### src/rtl/alu_op_sequencer.sv
// Multi-cycle sequencer that registers one ALU operation, holds it for a per-opcode
// execute window and captures the 64-bit result. Optional flags: `define ALU_SEQ_FLAGS_EN.
module alu_op_sequencer #(
  parameter int unsigned MUL_CYCLES = 4,
  parameter int unsigned DIV_CYCLES = 8
) (
  input  logic        clock,
  input  logic        reset,
  input  logic        req_valid,
  output logic        req_ready,
  input  logic [4:0]  req_op,
  input  logic [31:0] req_a,
  input  logic [31:0] req_b,
  output logic [31:0] alu_a,
  output logic [31:0] alu_b,
  output logic [4:0]  alu_op,
  input  logic [63:0] alu_rz,
  output logic [31:0] z_out,
  output logic [31:0] hi_out,
  output logic [31:0] lo_out,
  output logic        done,
  output logic        illegal
`ifdef ALU_SEQ_FLAGS_EN
  ,
  output logic        flag_zero,
  output logic        flag_neg
`endif
);

  localparam logic [4:0] OP_MUL = 5'b00010;
  localparam logic [4:0] OP_DIV = 5'b00011;

  typedef enum logic [1:0] {
    ST_IDLE = 2'd0,
    ST_EXEC = 2'd1,
    ST_DONE = 2'd2
  } state_t;

  state_t     state;
  state_t     state_nxt;
  logic [3:0] cnt;
  logic       accept;
  logic       last_exec;
  logic       wide_op;

  // Opcode 01010 is a hole in the encoding; everything above 01101 is unused.
  function automatic logic op_legal(input logic [4:0] op);
    logic ok;
    ok = 1'b0;
    case (op) inside
      [5'd0:5'd9], [5'd11:5'd13]: ok = 1'b1;
      default:                    ok = 1'b0;
    endcase
    return ok;
  endfunction

  function automatic logic [3:0] exec_cnt_init(input logic [4:0] op);
    logic [3:0] c;
    c = 4'd0;
    if (op == OP_MUL)      c = 4'(MUL_CYCLES - 1);
    else if (op == OP_DIV) c = 4'(DIV_CYCLES - 1);
    return c;
  endfunction

  assign accept    = (state == ST_IDLE) && req_valid;
  assign last_exec = (state == ST_EXEC) && (cnt == 4'd0);
  assign wide_op   = (alu_op == OP_MUL) || (alu_op == OP_DIV);

  // NOTE: sequential state uses non-blocking assignments so every register
  // samples pre-edge values regardless of statement order.
  always_ff @(posedge clock) begin
    if (reset) state <= ST_IDLE;
    else       state <= state_nxt;
  end

  // NOTE: default assignment first so no path leaves state_nxt unassigned,
  // which would otherwise infer a latch.
  always_comb begin
    state_nxt = state;
    case (state)
      ST_IDLE: if (req_valid) state_nxt = op_legal(req_op) ? ST_EXEC : ST_DONE;
      ST_EXEC: if (cnt == 4'd0) state_nxt = ST_DONE;
      ST_DONE: state_nxt = ST_IDLE;
      default: state_nxt = ST_IDLE;
    endcase
  end

  always_comb begin
    req_ready = (state == ST_IDLE);
    done      = (state == ST_DONE);
  end

  // Operand, counter and result registers; all cleared by reset so an aborted
  // operation leaves nothing visible.
  always_ff @(posedge clock) begin
    if (reset) begin
      alu_a   <= '0;
      alu_b   <= '0;
      alu_op  <= '0;
      cnt     <= '0;
      z_out   <= '0;
      hi_out  <= '0;
      lo_out  <= '0;
      illegal <= 1'b0;
    end else begin
      if (accept) begin
        alu_a   <= req_a;
        alu_b   <= req_b;
        alu_op  <= req_op;
        cnt     <= exec_cnt_init(req_op);
        illegal <= ~op_legal(req_op);
      end
      if (state == ST_EXEC && cnt != 4'd0) cnt <= cnt - 4'd1;
      if (last_exec) begin
        if (wide_op) begin
          hi_out <= alu_rz[63:32];
          lo_out <= alu_rz[31:0];
        end else begin
          z_out  <= alu_rz[31:0];
        end
      end
      if (state == ST_DONE) illegal <= 1'b0;
    end
  end

`ifdef ALU_SEQ_FLAGS_EN
  // Flags follow the width of the captured result.
  always_ff @(posedge clock) begin
    if (reset) begin
      flag_zero <= 1'b0;
      flag_neg  <= 1'b0;
    end else if (last_exec) begin
      if (wide_op) begin
        flag_zero <= (alu_rz == 64'd0);
        flag_neg  <= alu_rz[63];
      end else begin
        flag_zero <= (alu_rz[31:0] == 32'd0);
        flag_neg  <= alu_rz[31];
      end
    end
  end
`endif

endmodule

### config.mk
export PLATFORM = asap7
export DESIGN_NAME = alu_op_sequencer
export DESIGN_NICKNAME = d
export VERILOG_FILES = /design/src/rtl/alu_op_sequencer.sv
export SDC_FILE = /design/constraint.sdc
export NUM_CORES = 1
export LEC_CHECK = 0
export BUFFER_PORTS_ARGS = -buffer_cell BUFx2_ASAP7_75t_R
export CELL_PAD_IN_SITES_DETAIL_PLACEMENT = 1
export CELL_PAD_IN_SITES_GLOBAL_PLACEMENT = 2
export CORE_MARGIN = 1
export CORE_UTILIZATION = 33
export CORNER = BC
export DETAILED_ROUTE_END_ITERATION = 7
export GPL_ROUTABILITY_DRIVEN = 0
export PLACE_DENSITY_LB_ADDON = 0.1
export SYNTH_ARGS = -nofsm -noshare
export SYNTH_HDL_FRONTEND = slang
export SYNTH_SLANG_ARGS = --single-unit
### constraint.sdc
# times in ps, capacitances in fF
create_clock -name clock -period 290 [get_ports clock]
set_input_delay 29 -clock clock [delete_from_list [all_inputs] [get_ports clock]]
set_output_delay 29 -clock clock [all_outputs]
set_load 5 [all_outputs]
# --- Word-level counts from Yosys, hierarchy flattened ---
# Cells that the tools add are included.
# W data, S select, Z words.
op_classes:
  addsub: 1
  order_cmp: 4
  eq_ne: 8
  n_mux: 13
  bitwise_logic: 2
  n_reduce_logical: 15
ops:
  columns: ["cell", "count"]
  rows:
  - ["$eq A5 B2 Y1 const B", 4]
  - ["$le A5 B4 Y1 const B", 2]
  - ["$mux W4", 2]
  - ["$mux W2", 3]
  - ["$mux W3", 2]
  - ["$reduce_and A2 Y1", 3]
  - ["$ge A5 B1 Y1 const B", 1]
  - ["$ge A5 B4 Y1 const B", 1]
  - ["$logic_and A1 B1 Y1", 5]
  - ["$mux W1", 5]
  - ["$logic_not A4 Y1", 1]
  - ["$pmux W2 S2", 1]
  - ["$reduce_bool A4 Y1", 1]
  - ["$reduce_or A2 Y1", 2]
  - ["$sub A4 B1 Y4 const B", 1]
  - ["$eq A2 B1 Y1 const B", 1]
  - ["$eq A2 B2 Y1 const B", 1]
  - ["$logic_not A2 Y1", 1]
  - ["$ne A2 B1 Y1 const B", 1]
  - ["$ne A2 B2 Y1 const B", 1]
  - ["$not A1 Y1", 2]
  - ["$reduce_bool A2 Y1", 1]
  - ["$logic_or A1 B1 Y1", 1]
word_totals:
  ff_bits: 172
  inputBits: 136
  out_inout_bits: 168

# --- Longest topological paths before layout ---
# Gate-level depths: netlist of run 1.
logic_depth:
  ltp_word: 9
  mapped_depth: 7

# --- Worst setup path after synthesis of run 1 ---
# OpenSTA, ideal clock, no wires.
synth_path:
  path_kind: "reg2reg"
  startpoint: "register state[1]"
  endpoint: "register z_out[0]"
  arrival_time_ps: 171.5
  slack_ps: 103.3
  path_stages_with_launch: 6
  synth_period_minus_slack_ps: 186.7
  cell_sequence: "DFFHQNx1 > INVx1 > OR5x2 > NOR2x1 > BUFx3 > OA211x2"
synth_via:
  elab_chain_len: 3
synth_lines:
  columns: ["item", "line", "text"]
  rows:
  - ["from (decl)", "39", "state_t state;"]
  - ["from (signal assigned)", "73", "else state <= state_nxt;"]
  - ["$eq A2 B1 Y1", "66", "assign last_exec = (state == ST_EXEC) && (cnt == 4'd0);"]
  - ["$logic_and A1 B1 Y1", "66", null]
  - ["$reduce_and A2 Y1 (no source line)", null, null]
  - ["to (signal assigned)", "119", "z_out <= alu_rz[31:0];"]
  - ["to (decl)", "18", "output logic [31:0] z_out,"]
# No other way between the ends.
# A chain may end at the register's enable or synchronous reset.

# --- Worst setup path after layout of run 1 ---
layout_path:
  startpoint: "register state[1]"
  endpoint: "register z_out[18]"
# Same word-level chain as after synthesis.

==> results.sh, run 1 <==
export IMPL_final_nets=1453
export IMPL_ant_nets=0
export IMPL_ys_ff_latch=172
export IMPL_hold_viol_final=0
export IMPL_yosys_warnings=1
export IMPL_fin_area_um2=148
export IMPL_ir_drop_mv=3.83
export IMPL_cp_slowest_cell="OR5x2"
export IMPL_fmax_mhz=4210
export IMPL_core_um2=300
export IMPL_p_leak_uw=0.0960
export IMPL_port_buffers=303
export IMPL_outcome="finished clean"
export IMPL_cts_repair_resized=0
export IMPL_drt_initial_drc_count=168
export IMPL_hold_buffers=239
export IMPL_slew_violations=0
export IMPL_required_ps=343
export IMPL_power_density_nw_per_um2=15700
export IMPL_post_cts_setup_buffers=0
export IMPL_dp_slack_ps=54.2
export IMPL_wl_m2_um=1190
export IMPL_grt_setup_unrepaired="false"
export IMPL_die_h_um=19.4
export IMPL_fp_dieW_um=19.4
export IMPL_cap_violations=0
export IMPL_num_io_pins=304
export IMPL_ys_types=22
export IMPL_tns_ps=0
export IMPL_holdCritPathClass="input port to flop"
export IMPL_ys_async_sr_fraction_pct=0
export IMPL_grt_use_total_pct=9.27
export IMPL_wl_per_cell_um=2.03
export IMPL_power_total_uw=2330
export IMPL_clock_sinks=172
export IMPL_wl_m3_um=1330
export IMPL_cts_root_buf="BUFx4"
export IMPL_htree_levels=4
export IMPL_fin_util_pct=49.3
export IMPL_cts_buffers=17
export IMPL_grt_pass1_vias=8895
export IMPL_dr_pass1_iters=3
export IMPL_cp_start_kind="flop"
export IMPL_crit_type="flop to flop"
export IMPL_tightest_slew_ps=109
export IMPL_route_m4_wl_um=299
export IMPL_cp_data_arrival_time_ps=291
export IMPL_start_util_pct=33.4
export IMPL_fin_skew_ps=4.50
export IMPL_cts_tree="built"
export IMPL_ys_seq_area_share_pct=49.9
export IMPL_critPathMaxStageDelay_ps=62
export IMPL_synth_fp_nets=914
export IMPL_route_detailed_drc=0
export IMPL_clk_latency_ps=64
export IMPL_n_antenna_cell=0
export IMPL_grt_max_degree=65
export IMPL_setup_slack_ps=52.3
export IMPL_fillers=2214
export IMPL_period_needed_ps=238
export IMPL_area_growth_pct=47.5
export IMPL_fin_crit_sh_pct=82.0
export IMPL_dieArea_um2=378
export IMPL_wirelength_um=2970
export IMPL_setup_viol=0
export IMPL_cp_end_kind="flop"
export IMPL_cp_max_fo=32
export IMPL_syn_area_per_cell_um2=0.129
export IMPL_crit_chain="INVx1 > OR5x2 > NOR2x1 > BUFx3 > OA211x2"
export IMPL_dp_hpwl_um=1890
export IMPL_grt_overflow_total=0
export IMPL_vias=9083
export IMPL_layout_drive_gt1_share_pct=60.0
export IMPL_place_area_um2=123
export IMPL_via_per_inst=6.23
export IMPL_synth_ff_type="DFFHQNx1"
export IMPL_clock_path_buffers=2
export IMPL_clk_pin_slew_ps=14
export IMPL_row_count=64
export IMPL_synthCells=778
export IMPL_grt_pass1_wl_um=4520
export IMPL_netlist_area_um2=100
export IMPL_slew_limit_headroom_pct=66.0
## layout by cell type (no fill, tap or decap), drive strengths merged, types with 5 or more instances in the layout
cell type	Yosys	layout
BUF	65	609
INV	176	184
DFFHQN	172	172
OA211	168	168
NAND2	71	71
AO21	64	64
OR3	34	34
AND4	5	5
## metal layers
layer | part of all wire, % | GRT usage [%]
M2 | 40 | 19.8
M3 | 45 | 17.3
M4 | 10 | 5.00
M5 | 5.0 | 3.55
M6 | 0 | 0
M7 | 0 | 0
## cell families after synthesis
kind of cell	Yosys count	synth area share (%)
AOI/OAI and AO/OA	242	26.3
buffers and inverters	241	12.8
DFF	172	49.9
and+or+nand+nor	123	11.0
## Yosys cell counts, types with 4 or more instances
| cell type | n | area share [%] |
|---|---|---|
| DFFHQNx1 | 172 | 50 |
| OR3x1 | 34 | 3.0 |
| AND2x2 | 4 | 0.35 |
| AO21x1 | 64 | 5.6 |
| BUFx2 | 53 | 3.8 |
| OA21x2 | 4 | 0.41 |
| NAND2x1 | 71 | 6.2 |
| BUFx6f | 4 | 0.58 |
| BUFx3 | 8 | 0.70 |
| AND4x1 | 5 | 0.51 |
| INVx1 | 175 | 7.6 |
| OA211x2 | 168 | 20 |
## stage by stage
| stage | cells | hold WS [ps] |
|---|---|---|
| floorplan | 778 | 23.7 |
| global placement | 1157 | 39.9 |
| detailed placement | 1157 | 40.0 |
| CTS | 1428 | -15.8 |
| global route | 1458 | 0.749 |
| finish | 1458 | 3.34 |
## layout make-up
class | count | area [um2] | area share, %
clock inverter | 8 | 0.816 | 0.551
timing repair buffer | 585 | 43.3 | 29.2
inverter | 176 | 7.73 | 5.22
sequential | 172 | 50.2 | 33.9
clock buffer | 24 | 4.86 | 3.28
multi-input combinational | 365 | 37.6 | 25.4
tap | 128 | 3.73 | 2.52
## final timing paths
kind	startpoint	depth (start not counted)	to	slack, ps
setup reg to reg	state[1]$_SDFFE_PP0P_	5	z_out[18]$_SDFFE_PP0P_	52
hold / removal	req_op[4]	3	alu_op[4]$_SDFFE_PP0P_	3
hold reg to reg	z_out[23]$_SDFFE_PP0P_	2	z_out[23]$_SDFFE_PP0P_	52
setup / recovery	state[1]$_SDFFE_PP0P_	5	z_out[18]$_SDFFE_PP0P_	52
## critical path, delay by kind of cell, from the launching register on
kind                   cells  cell delay (ps)
and+or+nand+nor            2               75
buffers and inverters      2               55
DFF                        1               56
AOI/OAI and AO/OA          1               29
## state kept, by name, indices dropped and copies added, names as in the netlist
signal   cells
alu_op       5
state        2
z_out       32
alu_a       32
hi_out      32
lo_out      32
cnt          4
alu_b       32
illegal      1
## report_power, final
part	leakage (uW)	internal, uW	total (uW)	switching, uW
registers	0.0280	964	996	31.7
clock network	0.00526	486	864	378
logic	0.0627	224	466	241
total	0.0960	1670	2330	651
(Power assumes the default switching activity.)
==> inputs of run 2 (changes only) <==
Settings changed: CORE_UTILIZATION 33 to 30.
Clock period 290 ps to 245 ps, I/O delays scaled along.
==> results.sh, run 2 (synthesis results as in run 1) <==
export IMPL_vias=9216
export IMPL_tns_ps=0
export IMPL_wl_per_cell_um=2.01
export IMPL_crit_type="flop to flop"
export IMPL_dp_hpwl_um=1950
export IMPL_fin_crit_sh_pct=89.8
export IMPL_slew_limit_headroom_pct=55.3
export IMPL_clock_path_buffers=2
export IMPL_mostFrequentLayoutCells="BUFx2 (612), INVx1 (174), DFFHQNx1 (172), OA211x2 (168), NAND2x1 (71)"
export IMPL_route_detailed_drc=0
export IMPL_die_h_um=20.3
export IMPL_p_leak_uw=0.0982
export IMPL_grt_use_total_pct=8.67
export IMPL_area_growth_pct=50.8
export IMPL_period_needed_ps=220
export IMPL_row_count=67
export IMPL_holdCritPathClass="input port to flop"
export IMPL_fp_dieW_um=20.3
export IMPL_grt_max_degree=71
export IMPL_cp_max_fo=64
export IMPL_route_m4_wl_um=323
export IMPL_grt_pass1_vias=8863
export IMPL_wirelength_um=3020
export IMPL_final_common_cell="BUFx2"
export IMPL_cp_data_arrival_time_ps=280
export IMPL_dieArea_um2=412
export IMPL_final_nets=1492
export IMPL_cp_start_kind="flop"
export IMPL_ir_drop_mv=6.19
export IMPL_outcome="finished clean"
export IMPL_fin_skew_ps=3.48
export IMPL_cts_root_buf="BUFx4"
export IMPL_via_per_inst=6.13
export IMPL_wl_m3_um=1340
export IMPL_post_cts_setup_buffers=0
export IMPL_cts_buffers=17
export IMPL_drt_initial_drc_count=175
export IMPL_clk_pin_slew_ps=14
export IMPL_cp_end_kind="flop"
export IMPL_grt_overflow_total=0
export IMPL_power_density_nw_per_um2=18200
export IMPL_htree_levels=4
export IMPL_grt_setup_unrepaired="false"
export IMPL_fin_util_pct=45.9
export IMPL_wl_m2_um=1180
export IMPL_port_buffers=303
export IMPL_core_um2=330
export IMPL_dr_pass1_iters=4
export IMPL_slew_violations=0
export IMPL_clk_latency_ps=63
export IMPL_fmax_mhz=4540
export IMPL_required_ps=305
export IMPL_num_io_pins=304
export IMPL_layout_drive_gt1_share_pct=61.1
export IMPL_setup_viol=0
export IMPL_clock_sinks=172
export IMPL_cap_violations=0
export IMPL_tightest_slew_ps=143
export IMPL_grt_pass1_wl_um=4540
export IMPL_hold_viol_final=0
export IMPL_ant_nets=0
export IMPL_start_util_pct=30.4
export IMPL_cts_tree="built"
export IMPL_n_antenna_cell=0
## run 2: cell types whose count changed in the layout (fill, tap and decap cells not counted)
cell	delta
INVx5	-2
INVx6	-4
BUFx4f	+2
BUFx2	+40
BUFx3	+2
BUFx24	+1
## run 2: path summary, 6_finish.rpt
check	start	end	slack [ps]	cells after the start
setup / recovery	state[0]$_SDFFE_PP0P_	hi_out[0]$_SDFFE_PP0P_	25	6
hold / removal	alu_rz[52]	hi_out[20]$_SDFFE_PP0P_	4	4
setup reg to reg	state[0]$_SDFFE_PP0P_	hi_out[0]$_SDFFE_PP0P_	25	6
hold reg to reg	z_out[27]$_SDFFE_PP0P_	z_out[27]$_SDFFE_PP0P_	52	2
## run 2: per-layer routing
| layer | vias to the layer above | GRT usage, % | part of all wire [%] |
|---|---|---|---|
| M1 | 3734 | - | - |
| M2 | 4820 | 18.0 | 39 |
| M3 | 487 | 16.5 | 45 |
| M4 | 175 | 4.76 | 11 |
| M5 | 0 | 3.38 | 5.6 |
| M6 | 0 | 0 | 0 |
| M7 | - | 0 | 0 |
## run 2: layout make-up
type	instances	area, um2
flip-flops and latches	172	50.2
clock buffers	30	5.38
fillers	2361	179
repair buffers	624	46.5
clock inverters	2	0.146
multi-input cells	365	37.6
inverters	176	7.73
well taps	134	3.91
## run 2: report_power, final
group          internal (uW)  switching (uW)
Clock                    594             403
Sequential              1140            36.7
Combinational            286             291
Total                   2020             731
## run 2: timing repair
item                                   in CTS  in global routing
hold buffers                              240                 65
gates resized for setup                     0                  0
endpoints found under the hold margin     170                 62
## run 2: critical path: stages, from the launching register on
cell      delay (ps)
DFFHQNx1          59
INVx1             17
AND4x1            24
BUFx24            26
AO21x1            28
OA211x2           25
BUFx2             14
## run 2: stage by stage
step                      power, uW  cells  hold WS (ps)  setup slack [ps]  area (um2)
after floorplan                1530    778          19.2              58.3         100
after global placement         1670   1166          35.2              40.5         124
after detailed placement       1670   1166          35.1              38.3         124
after CTS                      2750   1438         -21.1              31.4         147
after global routing           2830   1503         0.191              13.8         151
final                          2750   1503          3.53              25.0         151
==> inputs of run 3 (changes only) <==
Settings changed: ABC_AREA set to 1, BUFFER_PORTS_ARGS -buffer_cell BUFx2_ASAP7_75t_R to not set, CORE_UTILIZATION 30 to 40, DONT_BUFFER_PORTS set to 1.
==> results.sh, run 3 <==
export IMPL_grt_pass1_wl_um=4260
export IMPL_grt_max_degree=102
export IMPL_die_h_um=19.4
export IMPL_synth_top_cell_by_area="DFFHQNx1"
export IMPL_fmax_mhz=4270
export IMPL_r2r_end="lo_out[11]$_SDFFE_PP0P_"
export IMPL_p_clk_share_pct=37.6
export IMPL_htree_levels=4
export IMPL_fin_skew_ps=4.94
export IMPL_crit_end="lo_out[11]$_SDFFE_PP0P_"
export IMPL_whs_ps=-14.9
export IMPL_syn_area_per_cell_um2=0.135
export IMPL_dieArea_um2=375
export IMPL_p_leak_uw=0.0985
export IMPL_failed_checks="hold timing, slew limit"
export IMPL_power_density_nw_per_um2=17300
export IMPL_hold_buffers=201
export IMPL_clock_path_buffers=2
export IMPL_ys_seq_area_share_pct=41.6
export IMPL_seq_power_share_pct=42.5
export IMPL_reg2reg_depth=9
export IMPL_n_antenna_cell=0
export IMPL_synthCells=891
export IMPL_area_growth_pct=29.5
export IMPL_cp_start_kind="flop"
export IMPL_cp_max_fo=36
export IMPL_cts_tree="built"
export IMPL_ys_async_sr_fraction_pct=0
export IMPL_wl_m2_um=1080
export IMPL_route_detailed_drc=0
export IMPL_cts_repair_resized=0
export IMPL_grt_pass1_vias=8396
export IMPL_fp_dieW_um=19.4
export IMPL_netlist_area_um2=121
export IMPL_fillers=2121
export IMPL_start_util_pct=40.3
export IMPL_ys_top_cells_by_count="INVx1 (174), DFFHQNx1 (172), OA21x2 (139)"
export IMPL_period_needed_ps=234
export IMPL_ff_latch_area_um2=50.2
export IMPL_final_common_cell="BUFx2"
export IMPL_dp_hpwl_um=1950
export IMPL_multiInputGateArea_um2=53.5
export IMPL_cap_violations=0
export IMPL_holdCritPathClass="input port to flop"
export IMPL_row_count=64
export IMPL_grt_overflow_total=0
export IMPL_num_io_pins=304
export IMPL_setup_viol=0
export IMPL_wirelength_um=3080
export IMPL_clock_sinks=172
export IMPL_clk_pin_slew_ps=14
export IMPL_power_switching_uw=801
export IMPL_clk_latency_ps=64
export IMPL_synth_ff_type="DFFHQNx1"
export IMPL_layout_drive_gt1_share_pct=49.5
export IMPL_fin_crit_sh_pct=95.7
export IMPL_p_int_uw=1900
export IMPL_route_m4_wl_um=327
export IMPL_ir_drop_mv=5.32
export IMPL_cp_data_arrival_time_ps=293
export IMPL_yosys_warnings=1
export IMPL_cp_end_kind="flop"
export IMPL_mostFrequentLayoutCells="BUFx2 (443), INVx1 (173), DFFHQNx1 (172), OA21x2 (139), AOI21x1 (102)"
export IMPL_vias=9315
export IMPL_slew_limit_headroom_pct=-7.41
export IMPL_via_per_inst=6.48
export IMPL_post_cts_setup_buffers=0
export IMPL_hold_viol_final=50
export IMPL_tns_ps=0
export IMPL_grt_use_total_pct=8.96
export IMPL_rrSetupSlack_ps=11
export IMPL_crit_type="flop to flop"
export IMPL_cp_startpoint="state[1]$_SDFFE_PP0P_"
export IMPL_slew_violations=32
export IMPL_tightest_slew_ps=344
export IMPL_route_top_layer_used="M5"
export IMPL_regToRegStartpoint="state[1]$_SDFFE_PP0P_"
export IMPL_drt_initial_drc_count=144
export IMPL_grt_setup_unrepaired="false"
export IMPL_swShare_pct=29.7
export IMPL_cts_buffers=17
export IMPL_wl_per_cell_um=2.14
export IMPL_outcome="finished with violations"
export IMPL_synth_fp_nets=1027
export IMPL_final_nets=1434
export IMPL_dr_pass1_iters=4
export IMPL_synth_top_area_share_pct=41.6
export IMPL_port_buffers=0
export IMPL_synth_most_common_cell="INVx1"
export IMPL_core_um2=300
export IMPL_ant_nets=0
export IMPL_required_ps=304
export IMPL_cts_root_buf="BUFx4"
export IMPL_wl_m3_um=1520
export IMPL_ys_top_cells_by_area="DFFHQNx1 (42%), NAND3x1 (13%), OA21x2 (12%), AOI21x1 (9.9%), AO21x1 (7.3%)"
export IMPL_ys_types=24
export IMPL_ys_ff_latch=172
export IMPL_combPwrFrac_pct=19.9
==> run 3: changes by cell type after synthesis, moves of 22 or more <==
cell / before / now
AO21x1: 64 / 101
OA211x2: 168 / 0
NAND3x1: 1 / 99
NAND2x1: 71 / 2
AOI21x1: 1 / 102
OA21x2: 4 / 139
BUFx2: 53 / 31
OR3x1: 34 / 0
==> run 3: how the worst min path moves through the flow <==
stage | startpoint | endpoint | cells after the start | slack (ps)
after floorplan | req_a[0] | alu_a[0]$_SDFFE_PP0P_ | 1 | 30
after global placement | req_b[3] | alu_b[3]$_SDFFE_PP0P_ | 1 | 30
after detailed placement | req_b[3] | alu_b[3]$_SDFFE_PP0P_ | 1 | 30
after CTS | alu_rz[23] | lo_out[23]$_SDFFE_PP0P_ | 2 | -36
after global routing | req_b[10] | alu_b[10]$_SDFFE_PP0P_ | 3 | -19
final | alu_rz[15] | z_out[15]$_SDFFE_PP0P_ | 3 | -15
==> run 3: power by group through the flow <==
stage               sequential (uW)  clock, uW  combinational (uW)
finish                         1150       1020                 537
floorplan                      1180          0                 400
global placement               1180          0                 374
global route                   1150       1060                 556
detailed placement             1180          0                 380
CTS                            1150       1030                 459
==> run 3: cell type report <==
type / count / area share [%]
clock buffer: 21 / 2.84
sequential: 172 / 32.1
timing repair buffer: 463 / 22.2
clock inverter: 10 / 1.13
inverter: 178 / 5.09
multi-input combinational: 466 / 34.3
tap: 128 / 2.39
==> run 3: layer usage <==
layer  vias up  GRT usage [%]
M7           -              0
M6           0              0
M5           0           4.12
M4         163           5.01
M3         533           17.1
M2        4924           17.9
M1        3695              -
==> run 3: critical path, stage by stage, from the launching register on <==
cell and delay (ps):
DFFHQNx1 53, INVx4 11, NOR2x2 13, INVx4 9
NOR3x2 26, BUFx6f 34, NAND3x1 17, BUFx2 18
AOI21x1 7, BUFx2 23
==> run 3: per-stage QoR <==
step	area (um2)	std cells	setup WS [ps]	total power, uW	utilization (%)
after floorplan	121	891	71.6	1580	-
after detailed placement	118	965	40.0	1560	39.3
final	156	1438	10.6	2700	52.1
after CTS	139	1197	19.4	2630	46.3
after global routing	156	1438	3.26	2760	52.1
after global placement	118	965	41.1	1560	39.3
==> run 3: cells by family (layout without fill, tap and decap cells) <==
logic type | after synthesis | after routing | synth area share (%)
compound gates | 345 | 345 | 29.3
buf+inv | 253 | 672 | 14.0
simple gates | 121 | 121 | 15.1
flops | 172 | 172 | 41.6
